### src/rtl/hier_fanout_node_if.sv
// hier_fanout_node_if
//  Bundles the upstream request/response handshake and the per-child request and
//  response buses of one hierarchy node.
//  master : the side that issues upstream requests and plays the children
//           (the parent level, or a testbench)
//  slave  : the hierarchy node itself
//  Signals
//   req_valid/req_ready/req_mask/req_data          upstream request
//   ch_valid/ch_ready/ch_data                      fan-out to children
//   ch_rsp_valid/ch_rsp_data                       child responses, child i at [i*DATA_W +: DATA_W]
//   rsp_valid/rsp_ready/rsp_data/rsp_ack_mask/rsp_timeout   merged upstream response
//   busy                                           node is working on a request
interface hier_fanout_node_if #(
    parameter int NUM_CHILD = 5,
    parameter int DATA_W    = 16
);
    logic                        req_valid;
    logic                        req_ready;
    logic [NUM_CHILD-1:0]        req_mask;
    logic [DATA_W-1:0]           req_data;
    logic [NUM_CHILD-1:0]        ch_valid;
    logic [NUM_CHILD-1:0]        ch_ready;
    logic [DATA_W-1:0]           ch_data;
    logic [NUM_CHILD-1:0]        ch_rsp_valid;
    logic [NUM_CHILD*DATA_W-1:0] ch_rsp_data;
    logic                        rsp_valid;
    logic                        rsp_ready;
    logic [DATA_W-1:0]           rsp_data;
    logic [NUM_CHILD-1:0]        rsp_ack_mask;
    logic                        rsp_timeout;
    logic                        busy;

    modport master (
        output req_valid, req_mask, req_data, ch_ready, ch_rsp_valid, ch_rsp_data, rsp_ready,
        input  req_ready, ch_valid, ch_data, rsp_valid, rsp_data, rsp_ack_mask, rsp_timeout, busy
    );

    modport slave (
        input  req_valid, req_mask, req_data, ch_ready, ch_rsp_valid, ch_rsp_data, rsp_ready,
        output req_ready, ch_valid, ch_data, rsp_valid, rsp_data, rsp_ack_mask, rsp_timeout, busy
    );
endinterface

### src/rtl/hier_fanout_node.sv
// hier_fanout_node
//  Generic hierarchy node: takes one upstream request, issues it to the children
//  selected by req_mask, XOR-merges their responses and returns one upstream
//  response. A timer aborts the request if the children do not finish within
//  TIMEOUT cycles of ISSUE+COLLECT. One request is handled at a time.
//  Ports
//   clk    single clock, rising edge
//   rst_n  asynchronous active-low reset
//   bus    hier_fanout_node_if.slave (request, child fan-out, child responses,
//          merged response, busy)
module hier_fanout_node #(
    parameter int NUM_CHILD = 5,
    parameter int DATA_W    = 16,
    parameter int TIMEOUT   = 64
) (
    input  logic               clk,
    input  logic               rst_n,
    hier_fanout_node_if.slave  bus
);

    localparam int TW = $clog2(TIMEOUT);

    typedef enum logic [1:0] {IDLE, ISSUE, COLLECT, RESPOND} state_t;

    state_t               state, state_nxt;
    logic [DATA_W-1:0]    ch_data_q;
    logic [NUM_CHILD-1:0] pend_iss, pend_rsp;
    logic [NUM_CHILD-1:0] pend_iss_nxt, pend_rsp_nxt;
    logic [NUM_CHILD-1:0] ch_valid_c, accept;
    logic [DATA_W-1:0]    acc, acc_nxt;
    logic [NUM_CHILD-1:0] ack_mask;
    logic [TW-1:0]        timer;
    logic                 timeout_q, timeout_set;
    logic                 working;

    // State register.
    always_ff @(posedge clk or negedge rst_n) begin
        if (!rst_n) begin
            state <= IDLE;
        end else begin
            state <= state_nxt;
        end
    end

    // Next-state logic plus the per-cycle handshake/accept terms.
    // A response is accepted only once the child's issue handshake is already in
    // the registered pend_iss, so a response never counts in its own issue cycle.
    // "Still pending" after the updates is pend_rsp_nxt != 0, because every child
    // still awaiting issue is also still awaiting a response.
    always_comb begin
        working      = (state == ISSUE) || (state == COLLECT);
        ch_valid_c   = (state == ISSUE) ? pend_iss : '0;
        pend_iss_nxt = pend_iss & ~(ch_valid_c & bus.ch_ready);
        accept       = working ? (bus.ch_rsp_valid & pend_rsp & ~pend_iss) : '0;
        pend_rsp_nxt = pend_rsp & ~accept;
        acc_nxt      = acc;
        for (int i = 0; i < NUM_CHILD; i++) begin
            if (accept[i]) begin
                acc_nxt = acc_nxt ^ bus.ch_rsp_data[i*DATA_W +: DATA_W];
            end
        end
        state_nxt   = state;
        timeout_set = 1'b0;
        case (state)
            IDLE: begin
                if (bus.req_valid) begin
                    state_nxt = (bus.req_mask == '0) ? RESPOND : ISSUE;
                end
            end
            ISSUE: begin
                if (pend_iss_nxt == '0) begin
                    state_nxt = COLLECT;
                end
            end
            COLLECT: begin
                if (pend_rsp_nxt == '0) begin
                    state_nxt = RESPOND;
                end
            end
            RESPOND: begin
                if (bus.rsp_ready) begin
                    state_nxt = IDLE;
                end
            end
            default: state_nxt = IDLE;
        endcase
        if (working && (timer == TW'(TIMEOUT - 1)) && (pend_rsp_nxt != '0)) begin
            state_nxt   = RESPOND;
            timeout_set = 1'b1;
        end
    end

    // Datapath: request latch on acceptance, pending masks, accumulator and timer
    // while working. Everything holds in RESPOND so the response stays stable.
    always_ff @(posedge clk or negedge rst_n) begin
        if (!rst_n) begin
            ch_data_q <= '0;
            pend_iss  <= '0;
            pend_rsp  <= '0;
            acc       <= '0;
            ack_mask  <= '0;
            timer     <= '0;
            timeout_q <= 1'b0;
        end else begin
            case (state)
                IDLE: begin
                    if (bus.req_valid) begin
                        ch_data_q <= bus.req_data;
                        pend_iss  <= bus.req_mask;
                        pend_rsp  <= bus.req_mask;
                        acc       <= '0;
                        ack_mask  <= '0;
                        timer     <= '0;
                        timeout_q <= 1'b0;
                    end
                end
                ISSUE, COLLECT: begin
                    pend_iss  <= pend_iss_nxt;
                    pend_rsp  <= pend_rsp_nxt;
                    acc       <= acc_nxt;
                    ack_mask  <= ack_mask | accept;
                    timer     <= timer + TW'(1);
                    timeout_q <= timeout_set;
                end
                default: ;
            endcase
        end
    end

    // Outputs decoded from state and registers only.
    always_comb begin
        bus.req_ready    = (state == IDLE);
        bus.busy         = (state != IDLE);
        bus.ch_valid     = ch_valid_c;
        bus.ch_data      = ch_data_q;
        bus.rsp_valid    = (state == RESPOND);
        bus.rsp_data     = acc;
        bus.rsp_ack_mask = ack_mask;
        bus.rsp_timeout  = timeout_q;
    end

endmodule

### src/flat_wrapper.sv
// flat-port wrapper written by rule: the top's interface ports become plain ports
module hier_fanout_node_flat 
#(
    parameter int NUM_CHILD = 5,
    parameter int DATA_W    = 16,
    parameter int TIMEOUT   = 64
)
  (clk, rst_n, bus_req_valid, bus_req_mask, bus_req_data, bus_ch_ready, bus_ch_rsp_valid, bus_ch_rsp_data, bus_rsp_ready, bus_req_ready, bus_ch_valid, bus_ch_data, bus_rsp_valid, bus_rsp_data, bus_rsp_ack_mask, bus_rsp_timeout, bus_busy);
  hier_fanout_node_if #(.NUM_CHILD(NUM_CHILD), .DATA_W(DATA_W)) bus_i ();
  input  logic clk;
  input  logic rst_n;
  input wire logic [$bits(bus_i.req_valid)-1:0] bus_req_valid;
  input wire logic [$bits(bus_i.req_mask)-1:0] bus_req_mask;
  input wire logic [$bits(bus_i.req_data)-1:0] bus_req_data;
  input wire logic [$bits(bus_i.ch_ready)-1:0] bus_ch_ready;
  input wire logic [$bits(bus_i.ch_rsp_valid)-1:0] bus_ch_rsp_valid;
  input wire logic [$bits(bus_i.ch_rsp_data)-1:0] bus_ch_rsp_data;
  input wire logic [$bits(bus_i.rsp_ready)-1:0] bus_rsp_ready;
  output wire logic [$bits(bus_i.req_ready)-1:0] bus_req_ready;
  output wire logic [$bits(bus_i.ch_valid)-1:0] bus_ch_valid;
  output wire logic [$bits(bus_i.ch_data)-1:0] bus_ch_data;
  output wire logic [$bits(bus_i.rsp_valid)-1:0] bus_rsp_valid;
  output wire logic [$bits(bus_i.rsp_data)-1:0] bus_rsp_data;
  output wire logic [$bits(bus_i.rsp_ack_mask)-1:0] bus_rsp_ack_mask;
  output wire logic [$bits(bus_i.rsp_timeout)-1:0] bus_rsp_timeout;
  output wire logic [$bits(bus_i.busy)-1:0] bus_busy;
  assign bus_i.req_valid = bus_req_valid;
  assign bus_i.req_mask = bus_req_mask;
  assign bus_i.req_data = bus_req_data;
  assign bus_i.ch_ready = bus_ch_ready;
  assign bus_i.ch_rsp_valid = bus_ch_rsp_valid;
  assign bus_i.ch_rsp_data = bus_ch_rsp_data;
  assign bus_i.rsp_ready = bus_rsp_ready;
  assign bus_req_ready = bus_i.req_ready;
  assign bus_ch_valid = bus_i.ch_valid;
  assign bus_ch_data = bus_i.ch_data;
  assign bus_rsp_valid = bus_i.rsp_valid;
  assign bus_rsp_data = bus_i.rsp_data;
  assign bus_rsp_ack_mask = bus_i.rsp_ack_mask;
  assign bus_rsp_timeout = bus_i.rsp_timeout;
  assign bus_busy = bus_i.busy;
  hier_fanout_node #(.NUM_CHILD(NUM_CHILD), .DATA_W(DATA_W), .TIMEOUT(TIMEOUT)) u_core (.clk(clk), .rst_n(rst_n), .bus(bus_i));
endmodule
### config.mk
export PLATFORM = ihp-sg13g2
export DESIGN_NAME = hier_fanout_node_flat
export DESIGN_NICKNAME = d
export VERILOG_FILES = /design/src/rtl/hier_fanout_node_if.sv /design/src/rtl/hier_fanout_node.sv /design/src/flat_wrapper.sv
export SDC_FILE = /design/constraint.sdc
export NUM_CORES = 1
export LEC_CHECK = 0
export ABC_CLOCK_PERIOD_IN_PS = 1100
export BUFFER_PORTS_ARGS = -buffer_cell sg13g2_buf_2
export CORE_MARGIN = 20
export CORE_UTILIZATION = 47
export DETAILED_ROUTE_END_ITERATION = 8
export PLACE_DENSITY = 0.81
export SLEW_MARGIN = 20
export SYNTH_ARGS = -nofsm -noshare
export SYNTH_HDL_FRONTEND = slang
export SYNTH_SLANG_ARGS = --single-unit
### constraint.sdc
create_clock -name clk -period 1.1 [get_ports clk]
set_input_delay 0.22 -clock clk [delete_from_list [all_inputs] [get_ports clk]]
set_output_delay 0.22 -clock clk [all_outputs]
set_load 0.01 [all_outputs]
=== Word level (Yosys, flattened, before mapping) ===
Index checks and enable logic that the tools add are counted.

* ROM bits: 0
* Memories: 0
* Flip-flop bits (word level): 56
* Latch bits: 0
* Bits in writable memories: 0
* Output and inout port bits: 46

* Bitwise operators: 14
* Order comparisons: 0
* Reductions and logical operators: 14
* Equality and inequality tests: 9
* Shifts and indexed selects: 0
* Div/mod/pow operators: 0
* Multipliers: 0
* Add/subtract/negate cells: 1
* Multiplexer cells: 26

{| class="wikitable"
|+ Operator list
! kind !! count
|-
| 16-bit two-way mux || 6
|-
| 16-bit XOR || 5
|-
| 16-bit case mux with 2 select lines || 1
|-
| 5-bit case mux with 2 select lines || 3
|-
| 5-bit AND || 5
|-
| 5-bit two-way mux || 4
|-
| 5-bit zero test || 3
|-
| 5-bit inverter || 3
|-
| 2-bit two-way mux || 6
|-
| 6-bit case mux with 2 select lines || 1
|-
| 2-bit case mux with 4 select lines || 1
|-
| 6-bit by 1-bit adder with 6-bit output (second input constant) || 1
|-
| 6-bit == test (second input constant) || 1
|-
| 6-bit two-way mux || 1
|-
| 3-bit by 2-bit != test with 1-bit output (second input constant) || 2
|-
| 3-bit != test (second input constant) || 2
|-
| 5-bit bitwise OR || 1
|-
| 5-bit nonzero test || 1
|-
| 2-bit == test (second input constant) || 2
|-
| 2-bit AND reduction || 2
|-
| 4-bit AND reduction || 1
|-
| 2-bit nonzero test || 2
|-
| 2-bit by 1-bit == test with 1-bit output (second input constant) || 1
|-
| 1-bit logical AND || 2
|-
| other kinds (6) || 7
|}

=== Depth between registers and ports, before layout ===
Gate-level depths: netlist of the first run.

* Word-level depth: 13
* Mapped depth: 10

=== Least setup slack after synthesis of the first run ===
OpenSTA, ideal clock, no wires.

* Path kind: input -> register
* From: in bus_ch_rsp_valid[1]
* To: reg u_core.acc[10] (netlist: u_core.bus.rsp_data[10])
* Required time: 983 ps
* Arrival: 1072 ps
* Library setup time: 117 ps
* Stages on the path: 9
* Path slack: -89 ps
* Path through: nor2b_1 and2_1 buf_2 buf_8 nand2_1 xnor2_1 xnor2_1 o21ai_1 a21o_1

* Word-level cells in the longest chain between the ends: 11

{| class="wikitable"
|+ RTL lines
! element !! RTL line !! text
|-
| from (decl) || flat_wrapper.sv:16 || <nowiki>input wire logic [$bits(bus_i.ch_rsp_valid)-1:0] bus_ch_rsp_valid;</nowiki>
|-
| 5-bit AND (*) (2 in a row) || hier_fanout_node.sv:54 || <nowiki>accept = working ? (bus.ch_rsp_valid & pend_rsp & ~pend_iss) : '0;</nowiki>
|-
| 5-bit two-way mux (*) || hier_fanout_node.sv:54 ||
|-
| 16-bit two-way mux (*) || hier_fanout_node.sv:58 || <nowiki>if (accept[i]) begin</nowiki>
|-
| 16-bit XOR || hier_fanout_node.sv:59 || <nowiki>acc_nxt = acc_nxt ^ bus.ch_rsp_data[i*DATA_W +: DATA_W];</nowiki>
|-
| 16-bit two-way mux (*) || hier_fanout_node.sv:58 ||
|-
| 16-bit XOR || hier_fanout_node.sv:59 ||
|-
| 16-bit two-way mux (*) || hier_fanout_node.sv:58 ||
|-
| 16-bit XOR || hier_fanout_node.sv:59 ||
|-
| 16-bit two-way mux (*) || hier_fanout_node.sv:58 ||
|-
| 16-bit case mux with 2 select lines (*) || hier_fanout_node.sv:105 || <nowiki>case (state)</nowiki>
|-
| to (signal assigned) || hier_fanout_node.sv:120 || <nowiki>acc <= acc_nxt;</nowiki>
|-
| to (decl) || hier_fanout_node.sv:30 || <nowiki>logic [DATA_W-1:0] acc, acc_nxt;</nowiki>
|}

Mark *: on every way between the ends. The rest lies on a longest branch, timed or not.
A chain may end at the register's enable or synchronous reset.

=== Worst setup path after layout of the first run ===
* From: reg u_core.state[0]
* To: reg u_core.acc[1] (netlist: u_core.bus.rsp_data[1])

* Word-level cells in the longest chain between the ends: 13
* Elaborated cells on any way between the ends: 19
* Those cells by class: eq/ne: 3; mux: 7; bitwise: 4; reduce/logical: 5

{| class="wikitable"
|+ RTL lines
! element !! RTL line !! text
|-
| from (decl) || hier_fanout_node.sv:25 || <nowiki>state_t state, state_nxt;</nowiki>
|-
| from (signal assigned) || hier_fanout_node.sv:41 || <nowiki>state <= state_nxt;</nowiki>
|-
| 2-bit by 1-bit == test with 1-bit output or 2-bit == test (tied branches) || hier_fanout_node.sv:51, hier_fanout_node.sv:105 ||
|-
| 1-bit logical OR || hier_fanout_node.sv:51 || <nowiki>working = (state == ISSUE) || (state == COLLECT);</nowiki>
|-
| 5-bit two-way mux || hier_fanout_node.sv:54 ||
|-
| 16-bit two-way mux || hier_fanout_node.sv:58 ||
|-
| 16-bit XOR || hier_fanout_node.sv:59 ||
|-
| 16-bit two-way mux || hier_fanout_node.sv:58 ||
|-
| 16-bit XOR || hier_fanout_node.sv:59 ||
|-
| 16-bit two-way mux || hier_fanout_node.sv:58 ||
|-
| 16-bit XOR || hier_fanout_node.sv:59 ||
|-
| 16-bit two-way mux || hier_fanout_node.sv:58 ||
|-
| 16-bit XOR || hier_fanout_node.sv:59 ||
|-
| 16-bit two-way mux || hier_fanout_node.sv:58 ||
|-
| 16-bit case mux with 2 select lines || hier_fanout_node.sv:105 ||
|}

Parallel ways exist; a longest one is shown, timed or not.

==> summary.txt, run 1 <==
Status
  • Status: finished, violations left
  • Failing checks: negative setup slack

Logic synthesis
  • Mapped Cells: about 480
  • Sequential fraction of the synthesis area: 39.2%
  • Flops & latches, synth: 56
  • Yosys warning total: 1
  • Avg Cell Area, Syn: 14.5 um^2
  • Syn Nets: between 500 and 600
  • Cell Area, Synth: 6990 um^2
  • Cell variety after synth: 29

Worst setup path
  • R2R depth: 8
  • Reg2reg end: u_core.bus.rsp_data[1]
  • CP Max Fanout: 6
  • Setup crit start kind: flop
  • Worst EP arrival: 1.46 ns
  • R2R Setup Slk: -0.23 ns
  • R2R Path Start: u_core.state[0]
  • CP Capture Type: flop
  • Worst Setup Path Type: reg2reg
  • Worst path required time: 1.23 ns

GRT
  • Vias in the first global route: 4092
  • Largest net degree at the start of global routing: 9
  • Global-route wire length before repair: 28600 um
  • Total gr overflow: 0
  • Initial antenna violation count: 0
  • GRT Util Overall: under 10%

Die
  • Die width: 162 um
  • Std cell rows: 31
  • # Taps: 0
  • Core area: about 14000 um^2
  • Die Y: 162 um
  • Io pins: 161
  • Overall die area: 26200 um^2
  • Initial core utilization: 49.1%

Timing
  • Slew headroom: approximately 90%
  • Fin crit period: 1.33 ns
  • Fin. Hold Viols: 0
  • Worst setup margin: -0.228 ns
  • Final Max Slew Viols: 0
  • Slew at the pin closest to its max-slew limit: 0.247 ns
  • Setup TNS: -4.25 ns
  • Worst Skew: 0.00676 ns
  • Max-fanout violation count: 0
  • Final Cycle Share: 121%
  • Final setup vio count: 35
  • Fmax: around 750 MHz
  • RSZ-0062 raised after global routing: true

Worst hold path
  • HP Start: bus_req_data[5]
  • Worst Hold Class: in2reg
  • Hold path depth: 2
  • Min-Delay Endpoint: u_core.bus.ch_data[5]

CTS
  • H-Tree Depth: 3
  • Clk slew on worst S/H paths: 0.06 ns
  • Worst-skew pair later-pin latency: 0.24 ns
  • Clock root buffer: buf_4
  • CTS tree: done
  • Cts-stage hold buffer count: 0
  • Clock Tree Buf Depth: 2
  • Clock sink count: 56
  • CTS Buf Count: 9

Finish
  • Fill cells: 705
  • Area delta synth->final: 41.8%
  • Finished Core Util: 69.7%
  • Nets: between 800 and 900
  • Diodes inserted: 0
  • Share of layout cells above drive strength 1: 38.6%

Route
  • Uppermost routed layer: Metal4
  • Residual DRC: 0
  • Via count: 4103
  • Post-route ant nets: 0
  • Pre-antenna DRT Iters: 4
  • 1st-iter DRT viols: 269
  • Number of vias per cell: roughly 5.5
  • Metal4 WL: 809 um
  • Metal3 Wirelength: between 7000 and 8000 um
  • Total Wirelength: 19400 um
  • WL per Instance: 26.0 um
  • WL Metal2: about 11000 um

Place
  • Dpl ws: -0.323 ns
  • Hpwl dp: 15700 um
  • IO buf count: 160
  • Gpl congestion: 0.552

Pwr
  • Worst-case vdd ir drop: 16.8 mV
  • Power Density: 1060 nW/um^2
  • Tot Pwr: 10.5 mW
  • Pleak: 346 nW

Flow run
  • Max cap viols: 0
[sequential cells by signal, summed over array words and instances, names as in the netlist]
signal / flops
u_core.bus.ch_data: 16
u_core.bus.rsp_data: 16
u_core.timer: 6
u_core.bus.rsp_ack_mask: 5
u_core.pend_iss: 5
u_core.pend_rsp: 5
u_core.state: 2
u_core.bus.rsp_timeout: 1
[power by group]
group	switching, mW	internal [mW]
registers	0.339	3.92
clock network	0.454	0.374
logic	2.58	2.83
total	3.38	7.11
[cell usage in the layout, fill, tap and decap left out, types with 23 or more instances in the layout]
cell and instances:
buf_2 175, buf_1 75, dfrbpq_1 51, xnor2_1 49, inv_1 46, nor2_1 40
o21ai_1 40, nand2_1 37, nor2_2 31, and2_1 23
[cells in the mapped netlist]
cell type / count / area, um^2
o21ai_1: 40 / 363
buf_2: 8 / 72.6
nand2_1: 59 / 428
and2_1: 25 / 227
a21oi_1: 15 / 136
buf_1: 6 / 43.5
buf_16: 1 / 45.4
nand3b_1: 6 / 76.2
buf_8: 3 / 70.8
nor2b_1: 3 / 27.2
nor4_1: 1 / 10.9
nand4_1: 3 / 32.7
inv_1: 47 / 256
nor2_1: 59 / 428
nor3_1: 2 / 18.1
nor2_2: 12 / 131
nand3_1: 4 / 36.3
buf_4: 6 / 87.1
or2_1: 1 / 9.07
and3_1: 1 / 12.7
dfrbpq_1: 56 / 2740
mux2_1: 16 / 290
a221oi_1: 2 / 29.0
a22oi_1: 11 / 119
a21o_1: 17 / 216
nand2b_1: 8 / 72.6
inv_2: 1 / 7.26
xnor2_1: 49 / 711
xor2_1: 20 / 290
[worst max-delay path by stage]
stage,endpoint,startpoint,slack (ns)
global route,u_core.bus.rsp_data[13],u_core.pend_iss[0],-0.33
CTS,u_core.bus.rsp_data[13],u_core.pend_iss[0],-0.23
detailed placement,u_core.bus.rsp_data[13],bus_ch_rsp_valid[0],-0.32
global placement,u_core.bus.rsp_data[1],bus_ch_rsp_valid[2],-0.24
finish,u_core.bus.rsp_data[1],u_core.state[0],-0.23
floorplan,u_core.bus.rsp_data[10],u_core.pend_iss[0],-0.08
[final cells by class]
type / instances / area (um^2) / share of cell area [%]
clock buffers: 16 / 181 / 1.83
repair buffers: 274 / 2830 / 28.5
multi-input cells: 354 / 3880 / 39.2
flip-flops and latches: 56 / 2750 / 27.8
inverters: 48 / 269 / 2.71
[critical path: stages (launching register included)]
cell and delay [ns]:
dfrbpq_2 0.21, xnor2_1 0.17, nor2_2 0.16, buf_8 0.12, nand2_2 0.05, xnor2_1 0.12
xnor2_1 0.15, o21ai_1 0.12, a21o_1 0.12
[cells by family (layout without fill, tap and decap cells)]
group / count (synthesis) / after routing / share of synthesized area (%)
mux: 16 / 16 / 4.15
compound gates: 85 / 85 / 12.3
simple gates: 184 / 184 / 21.6
flops: 56 / 56 / 39.2
buf+inv: 72 / 338 / 8.33
xor+xnor: 69 / 69 / 14.3
[through the flow]
step / hold WS (ns) / instance area [um^2] / instances
floorplan: 0.287 / 7050 / 482
global placement: 0.273 / 8940 / 701
detailed placement: 0.276 / 8940 / 701
CTS: 0.158 / 9530 / 732
global route: 0.138 / 9910 / 748
finish: 0.169 / 9910 / 748
[layer usage]
layer / vias to the layer above / GRT usage [%]
Metal4: 0 / 0.122
Metal2: 1868 / 27.7
Metal3: 126 / 12.9
Metal5: - / 0
Metal1: 2109 / -
[what timing repair did]
action	4_1_cts	5_1_grt
setup buffers	16	22
endpoints found under the setup margin	38	56
pin swaps	32	43
endpoints found under the hold margin	0	0
resized for setup	60	48
Power figures use the tool's default switching activity.
==> run 2, diff against run 1 <==
- BUFFER_PORTS_ARGS: -buffer_cell sg13g2_buf_2 -> unset
- CORE_UTILIZATION: 47 -> 58
- DONT_BUFFER_PORTS: unset -> 1
==> run 2 against run 1 <==
  * The run still ends with negative setup slack unresolved
  * Non-clock buffer count is 170 lower
  * Final cell count is 23% lower
  * Clock power down 0.8%
  * Via count shrank 12%
  * Final area decreased by 16%
  * Core utilization rose by 1.8 points
==> summary.txt, run 2 (synthesis results as in run 1) <==
Finish
  • Seq. cell area: 2750 um^2
  • Footprint of the multi-input gates: 3830 um^2
  • Nets: 688
  • Area delta synth->final: 18.5%
  • Share of layout cells above drive strength 1: 20.6%
  • Fill cells: 503
  • Most frequent cells in the layout: buf_1, dfrbpq_1, xnor2_1
  • Commonest non-fill, non-tap cell in the layout: buf_1
  • Diodes inserted: 0

Route
  • Pre-antenna DRT Iters: 4
  • Metal4 WL: 1380 um
  • Total Wirelength: 18000 um
  • Uppermost routed layer: Metal4
  • 1st-iter DRT viols: 260
  • Residual DRC: 0
  • Post-route ant nets: 0
  • Via count: 3616
  • WL per Instance: 31.1 um
  • WL Metal2: ~10000 um
  • Metal3 Wirelength: around 6100 um
  • Number of vias per cell: roughly 6.3

Pwr
  • Worst-case vdd ir drop: 12.9 mV
  • Tot Pwr: 9.77 mW
  • Pleak: between 200 and 300 nW
  • Power Density: 1180 nW/um^2

Timing
  • Max-fanout violation count: 0
  • Fin crit period: 1.32 ns
  • Final Max Slew Viols: 0
  • Fmax: 760 MHz
  • Slew at the pin closest to its max-slew limit: between 0.2 and 0.25 ns
  • Worst setup margin: -0.216 ns
  • Fin. Hold Viols: 0
  • Worst Skew: 0.00758 ns
  • Final setup vio count: 47
  • Final Cycle Share: 120%
  • Setup TNS: -4.67 ns
  • Slew headroom: 91.3%
  • RSZ-0062 raised after global routing: true

Worst setup path
  • R2R depth: 9
  • Slowest-stage cell, CP: dfrbpq_1
  • CP Max Fanout: 4
  • Worst path bufs/invs: 2
  • CP Capture Type: flop
  • Crit path top cell by count: xnor2_1
  • R2R Path Start: u_core.state[1]
  • Reg2reg end: u_core.bus.rsp_data[2]
  • Worst EP arrival: 1.44 ns
  • R2R Setup Slk: -0.22 ns
  • Worst path depth: 9
  • CP peak stage delay: 0.19 ns
  • CP cell instances: xnor2_1 > buf_2 > nor2_2 > buf_8 > nand2_2 > xnor2_1 > xnor2_1 > o21ai_1 > a21o_1
  • Worst path required time: 1.22 ns
  • Worst path top cell family by delay: XOR/XNOR gates
  • Setup crit start kind: flop
  • Worst Setup Path Type: reg2reg

GRT
  • Global-route wire length before repair: about 26000 um
  • Largest net degree at the start of global routing: 57
  • GRT Util Overall: 10.7%
  • Total gr overflow: 0
  • Vias in the first global route: 3507
  • Initial antenna violation count: 0

Status
  • Failing checks: negative setup slack
  • Status: finished, violations left

Place
  • IO buf count: 0
  • Gpl congestion: approximately 0.55
  • Hpwl dp: between 10000 and 15000 um

CTS
  • Clock sink count: 56
  • CTS tree: done
  • H-Tree Depth: 3
  • Clk slew on worst S/H paths: about 0.050 ns
  • Worst-skew pair later-pin latency: ~0.24 ns
  • Clock root buffer: buf_4
  • CTS Buf Count: 9
  • Clock Tree Buf Depth: 2

Worst hold path
  • Worst Hold Class: in2async

Die
  • # Taps: 0
  • Core area: 11600 um^2
  • Io pins: 161
  • Overall die area: 22400 um^2
  • Die Y: 150 um
  • Die width: about 150 um
  • Std cell rows: 28
  • Initial core utilization: 60.4%

Flow run
  • Max cap viols: 0
run 2: changes by cell type in the layout (fill, tap and decap cells not counted), sizes merged:
cell | previous run | this run
buf | 290 | 120
run 2: area by class of cell:
class,count,area share [%]
sequential,56,33.2
inverter,48,3.20
clock buffer,16,2.19
multi-input combinational,354,46.3
timing repair buffer,104,15.2
run 2: metal layers:
metal / GRT usage [%] / up-vias
Metal4: 1.30 / 0
Metal1: - / 1769
Metal2: 31.1 / 1661
Metal5: 0 / -
Metal3: 12.9 / 186
run 2: how the worst max path moves through the flow:
stage	start	to	slack (ns)
6_report	u_core.state[1]	u_core.bus.rsp_data[2]	-0.22
5_1_grt	u_core.state[1]	u_core.bus.rsp_data[2]	-0.29
4_1_cts	u_core.pend_iss[3]	u_core.bus.rsp_data[10]	-0.18
3_5_place_dp	u_core.state[1]	u_core.bus.rsp_data[7]	-0.23
3_3_place_gp	u_core.state[1]	u_core.bus.rsp_data[2]	-0.18
2_1_floorplan	u_core.pend_iss[0]	u_core.bus.rsp_data[10]	-0.08
run 2: timing repair:
action                                  4_1_cts  5_1_grt
endpoints found under the hold margin         0        0
cloned                                        0        0
endpoints found under the setup margin       49       55
pin swaps                                    62       33
gates resized for setup                      61       22
hold buffers                                  0        0
setup buffers                                32        4
run 2: power by group:
group	switching, mW	internal [mW]
combinational	2.22	2.29
clock	0.447	0.373
sequential	0.525	3.91
run 2: metrics by stage:
step	util, %	hold slack, ns	worst slack, ns	instances	cell area (um^2)
after floorplan	-	0.287	-0.0756	482	7050
after detailed placement	64.6	0.321	-0.233	529	7480
after global routing	71.5	0.0735	-0.292	578	8280
final	71.5	0.0800	-0.216	578	8280
after global placement	64.6	0.314	-0.182	529	7480
after CTS	70.4	0.0948	-0.184	575	8150
==> run 3, diff against run 2 <==
- CORE_ASPECT_RATIO: unset -> 1.5
- CTS_CLUSTER_DIAMETER: unset -> 150
- MAX_ROUTING_LAYER: unset -> Metal4
==> run 3 against run 2 <==
  * The run still ends with negative setup slack unresolved
  * Clock skew increased by 0.0054 ns
  * Clock power increased by 3.4%
  * Sequential power about the same
  * Count of clock-buffer cells in the layout unchanged
  * Final cell count decreased by 1.2%
  * Sequential cell count unchanged
  * Fmax decreased by 1.6%
  * Via count decreased by 2.4%
  * Worst hold slack got worse by 0.011 ns
  * Combinational power increased by 6.2%
  * Critical path type unchanged
==> summary.txt, run 3 (synthesis results as in run 1) <==
Status
  • Status: finished, violations left
  • Failing checks: negative setup slack

Die
  • # Taps: 0
  • Std cell rows: 34
  • Initial core utilization: 60.9%
  • Io pins: 161
  • Overall die area: 22600 um^2
  • Die Y: approximately 170 um
  • Die width: about 130 um
  • Core area: 11500 um^2

Place
  • Placed Cells incl. Taps: around 530
  • Dpl ws: -0.237 ns
  • IO buf count: 0
  • Gpl congestion: ~0.72
  • Hpwl dp: between 10000 and 15000 um
  • Placed inst area: 7380 um^2

CTS
  • CTS Buf Count: 9
  • Clk slew on worst S/H paths: 0.06 ns
  • Clock sink count: 56
  • Clock root buffer: buf_4
  • Worst-skew pair later-pin latency: between 0.2 and 0.3 ns
  • H-Tree Depth: 3
  • Clock Tree Buf Depth: 2
  • CTS tree: done

GRT
  • GRT Util Overall: between 10% and 20%
  • Global-route wire length before repair: 24700 um
  • Total gr overflow: 0
  • Largest net degree at the start of global routing: 57
  • Vias in the first global route: 3373
  • Initial antenna violation count: 0

Route
  • Metal3 Wirelength: 6540 um
  • Residual DRC: 0
  • Pre-antenna DRT Iters: 4
  • WL Metal2: 10300 um
  • Number of vias per cell: just over 6
  • Post-route ant nets: 0
  • Via count: 3531
  • 1st-iter DRT viols: 306
  • Total Wirelength: 18400 um
  • WL per Instance: about 32 um
  • Metal4 WL: 1510 um

Pwr
  • Worst-case vdd ir drop: 14.2 mV
  • Pleak: 258 nW
  • Power Density: 1200 nW/um^2

Timing
  • Setup TNS: -7.64 ns
  • Fin crit period: 1.34 ns
  • Slew at the pin closest to its max-slew limit: 0.250 ns
  • Slew headroom: 90.0%
  • Fin. Hold Viols: 0
  • RSZ-0062 raised after global routing: true
  • Fmax: 747 MHz
  • Final Max Slew Viols: 0
  • Max-fanout violation count: 0
  • Final setup vio count: 57
  • Worst setup margin: -0.238 ns
  • Final Cycle Share: 122%
  • Worst Skew: between 0.01 and 0.015 ns

Finish
  • Final std cells w/o fill: roughly 570
  • Diodes inserted: 0
  • Finished Core Util: 73.4%
  • Final Instance Area: 8420 um^2
  • Commonest non-fill, non-tap cell in the layout: dfrbpq_1
  • Nets: 681
  • Fill cells: 493
  • Area delta synth->final: 20.5%
  • Most frequent cells in the layout: dfrbpq_1, xnor2_1, buf_1
  • Share of layout cells above drive strength 1: 23.6%

Worst setup path
  • Worst path required time: approximately 1.2 ns
  • Worst Setup Path Type: reg2reg
  • Setup crit start kind: flop
  • CP Capture Type: flop
  • CP Max Fanout: 6
  • Worst EP arrival: roughly 1.5 ns

Worst hold path
  • Worst Hold Class: in2async

Flow run
  • Max cap viols: 0
-- run 3: worst max-delay path, stage by stage, from the launching register on --
cell and delay [ns]:
dfrbpq_1 0.18, nand3b_1 0.15, buf_2 0.14, buf_1 0.09, nor2_2 0.05, xor2_1 0.15, xnor2_1 0.14, xnor2_1 0.11
o21ai_1 0.10, a21o_1 0.12
-- run 3: power by group --
part / internal, mW / switching, mW
Sequential: 3.91 / 0.531
Clock: 0.374 / 0.475
Combinational: 2.55 / 2.25
Total: 6.83 / 3.25
-- run 3: cell type report --
| cell class | instances | area (um^2) | share of cell area [%] |
|---|---|---|---|
| multi-input cells | 354 | 3870 | 45.9 |
| repair buffers | 97 | 1360 | 16.1 |
| inverters | 48 | 269 | 3.19 |
| clock buffers | 16 | 181 | 2.15 |
| flip-flops and latches | 56 | 2750 | 32.6 |
-- run 3: worst paths after layout --
| check | end | start | slack, ns | depth (start not counted) |
|---|---|---|---|---|
| min reg2reg | u_core.bus.rsp_ack_mask[0] | u_core.bus.rsp_ack_mask[0] | 0.34 | 2 |
| max in group asynchronous | u_core.bus.rsp_data[9] | rst_n | 0.98 | 0 |
| max reg2reg | u_core.bus.rsp_data[5] | u_core.pend_iss[3] | -0.24 | 9 |
| max | u_core.bus.rsp_data[5] | u_core.pend_iss[3] | -0.24 | 9 |
| min | u_core.bus.rsp_ack_mask[1] | rst_n | 0.07 | 0 |
| min in group clk | u_core.bus.ch_data[2] | bus_req_data[2] | 0.10 | 1 |
-- run 3: through the flow --
| step | hold WS [ns] | total power, mW |
|---|---|---|
| 4_1_cts | 0.0806 | 9.17 |
| 5_1_grt | 0.0583 | 10.6 |
| 2_1_floorplan | 0.287 | 6.92 |
| 6_report | 0.0688 | 10.1 |
| 3_5_place_dp | 0.324 | 8.00 |
| 3_3_place_gp | 0.321 | 7.81 |
-- run 3: what timing repair did --
item | CTS | global route
gates resized for setup | 50 | 58
setup endpoints to repair | 57 | 50
setup buffers | 11 | 16
pin swaps | 45 | 38
hold buffers | 0 | 0
-- run 3: per-layer routing --
layer   track usage [%]  up-vias  share of wire, %
Metal1                -     1752                 -
Metal2             29.3     1619                56
Metal3             12.7      160                36
Metal4             1.19        0               8.2
Metal5                -        -                 0
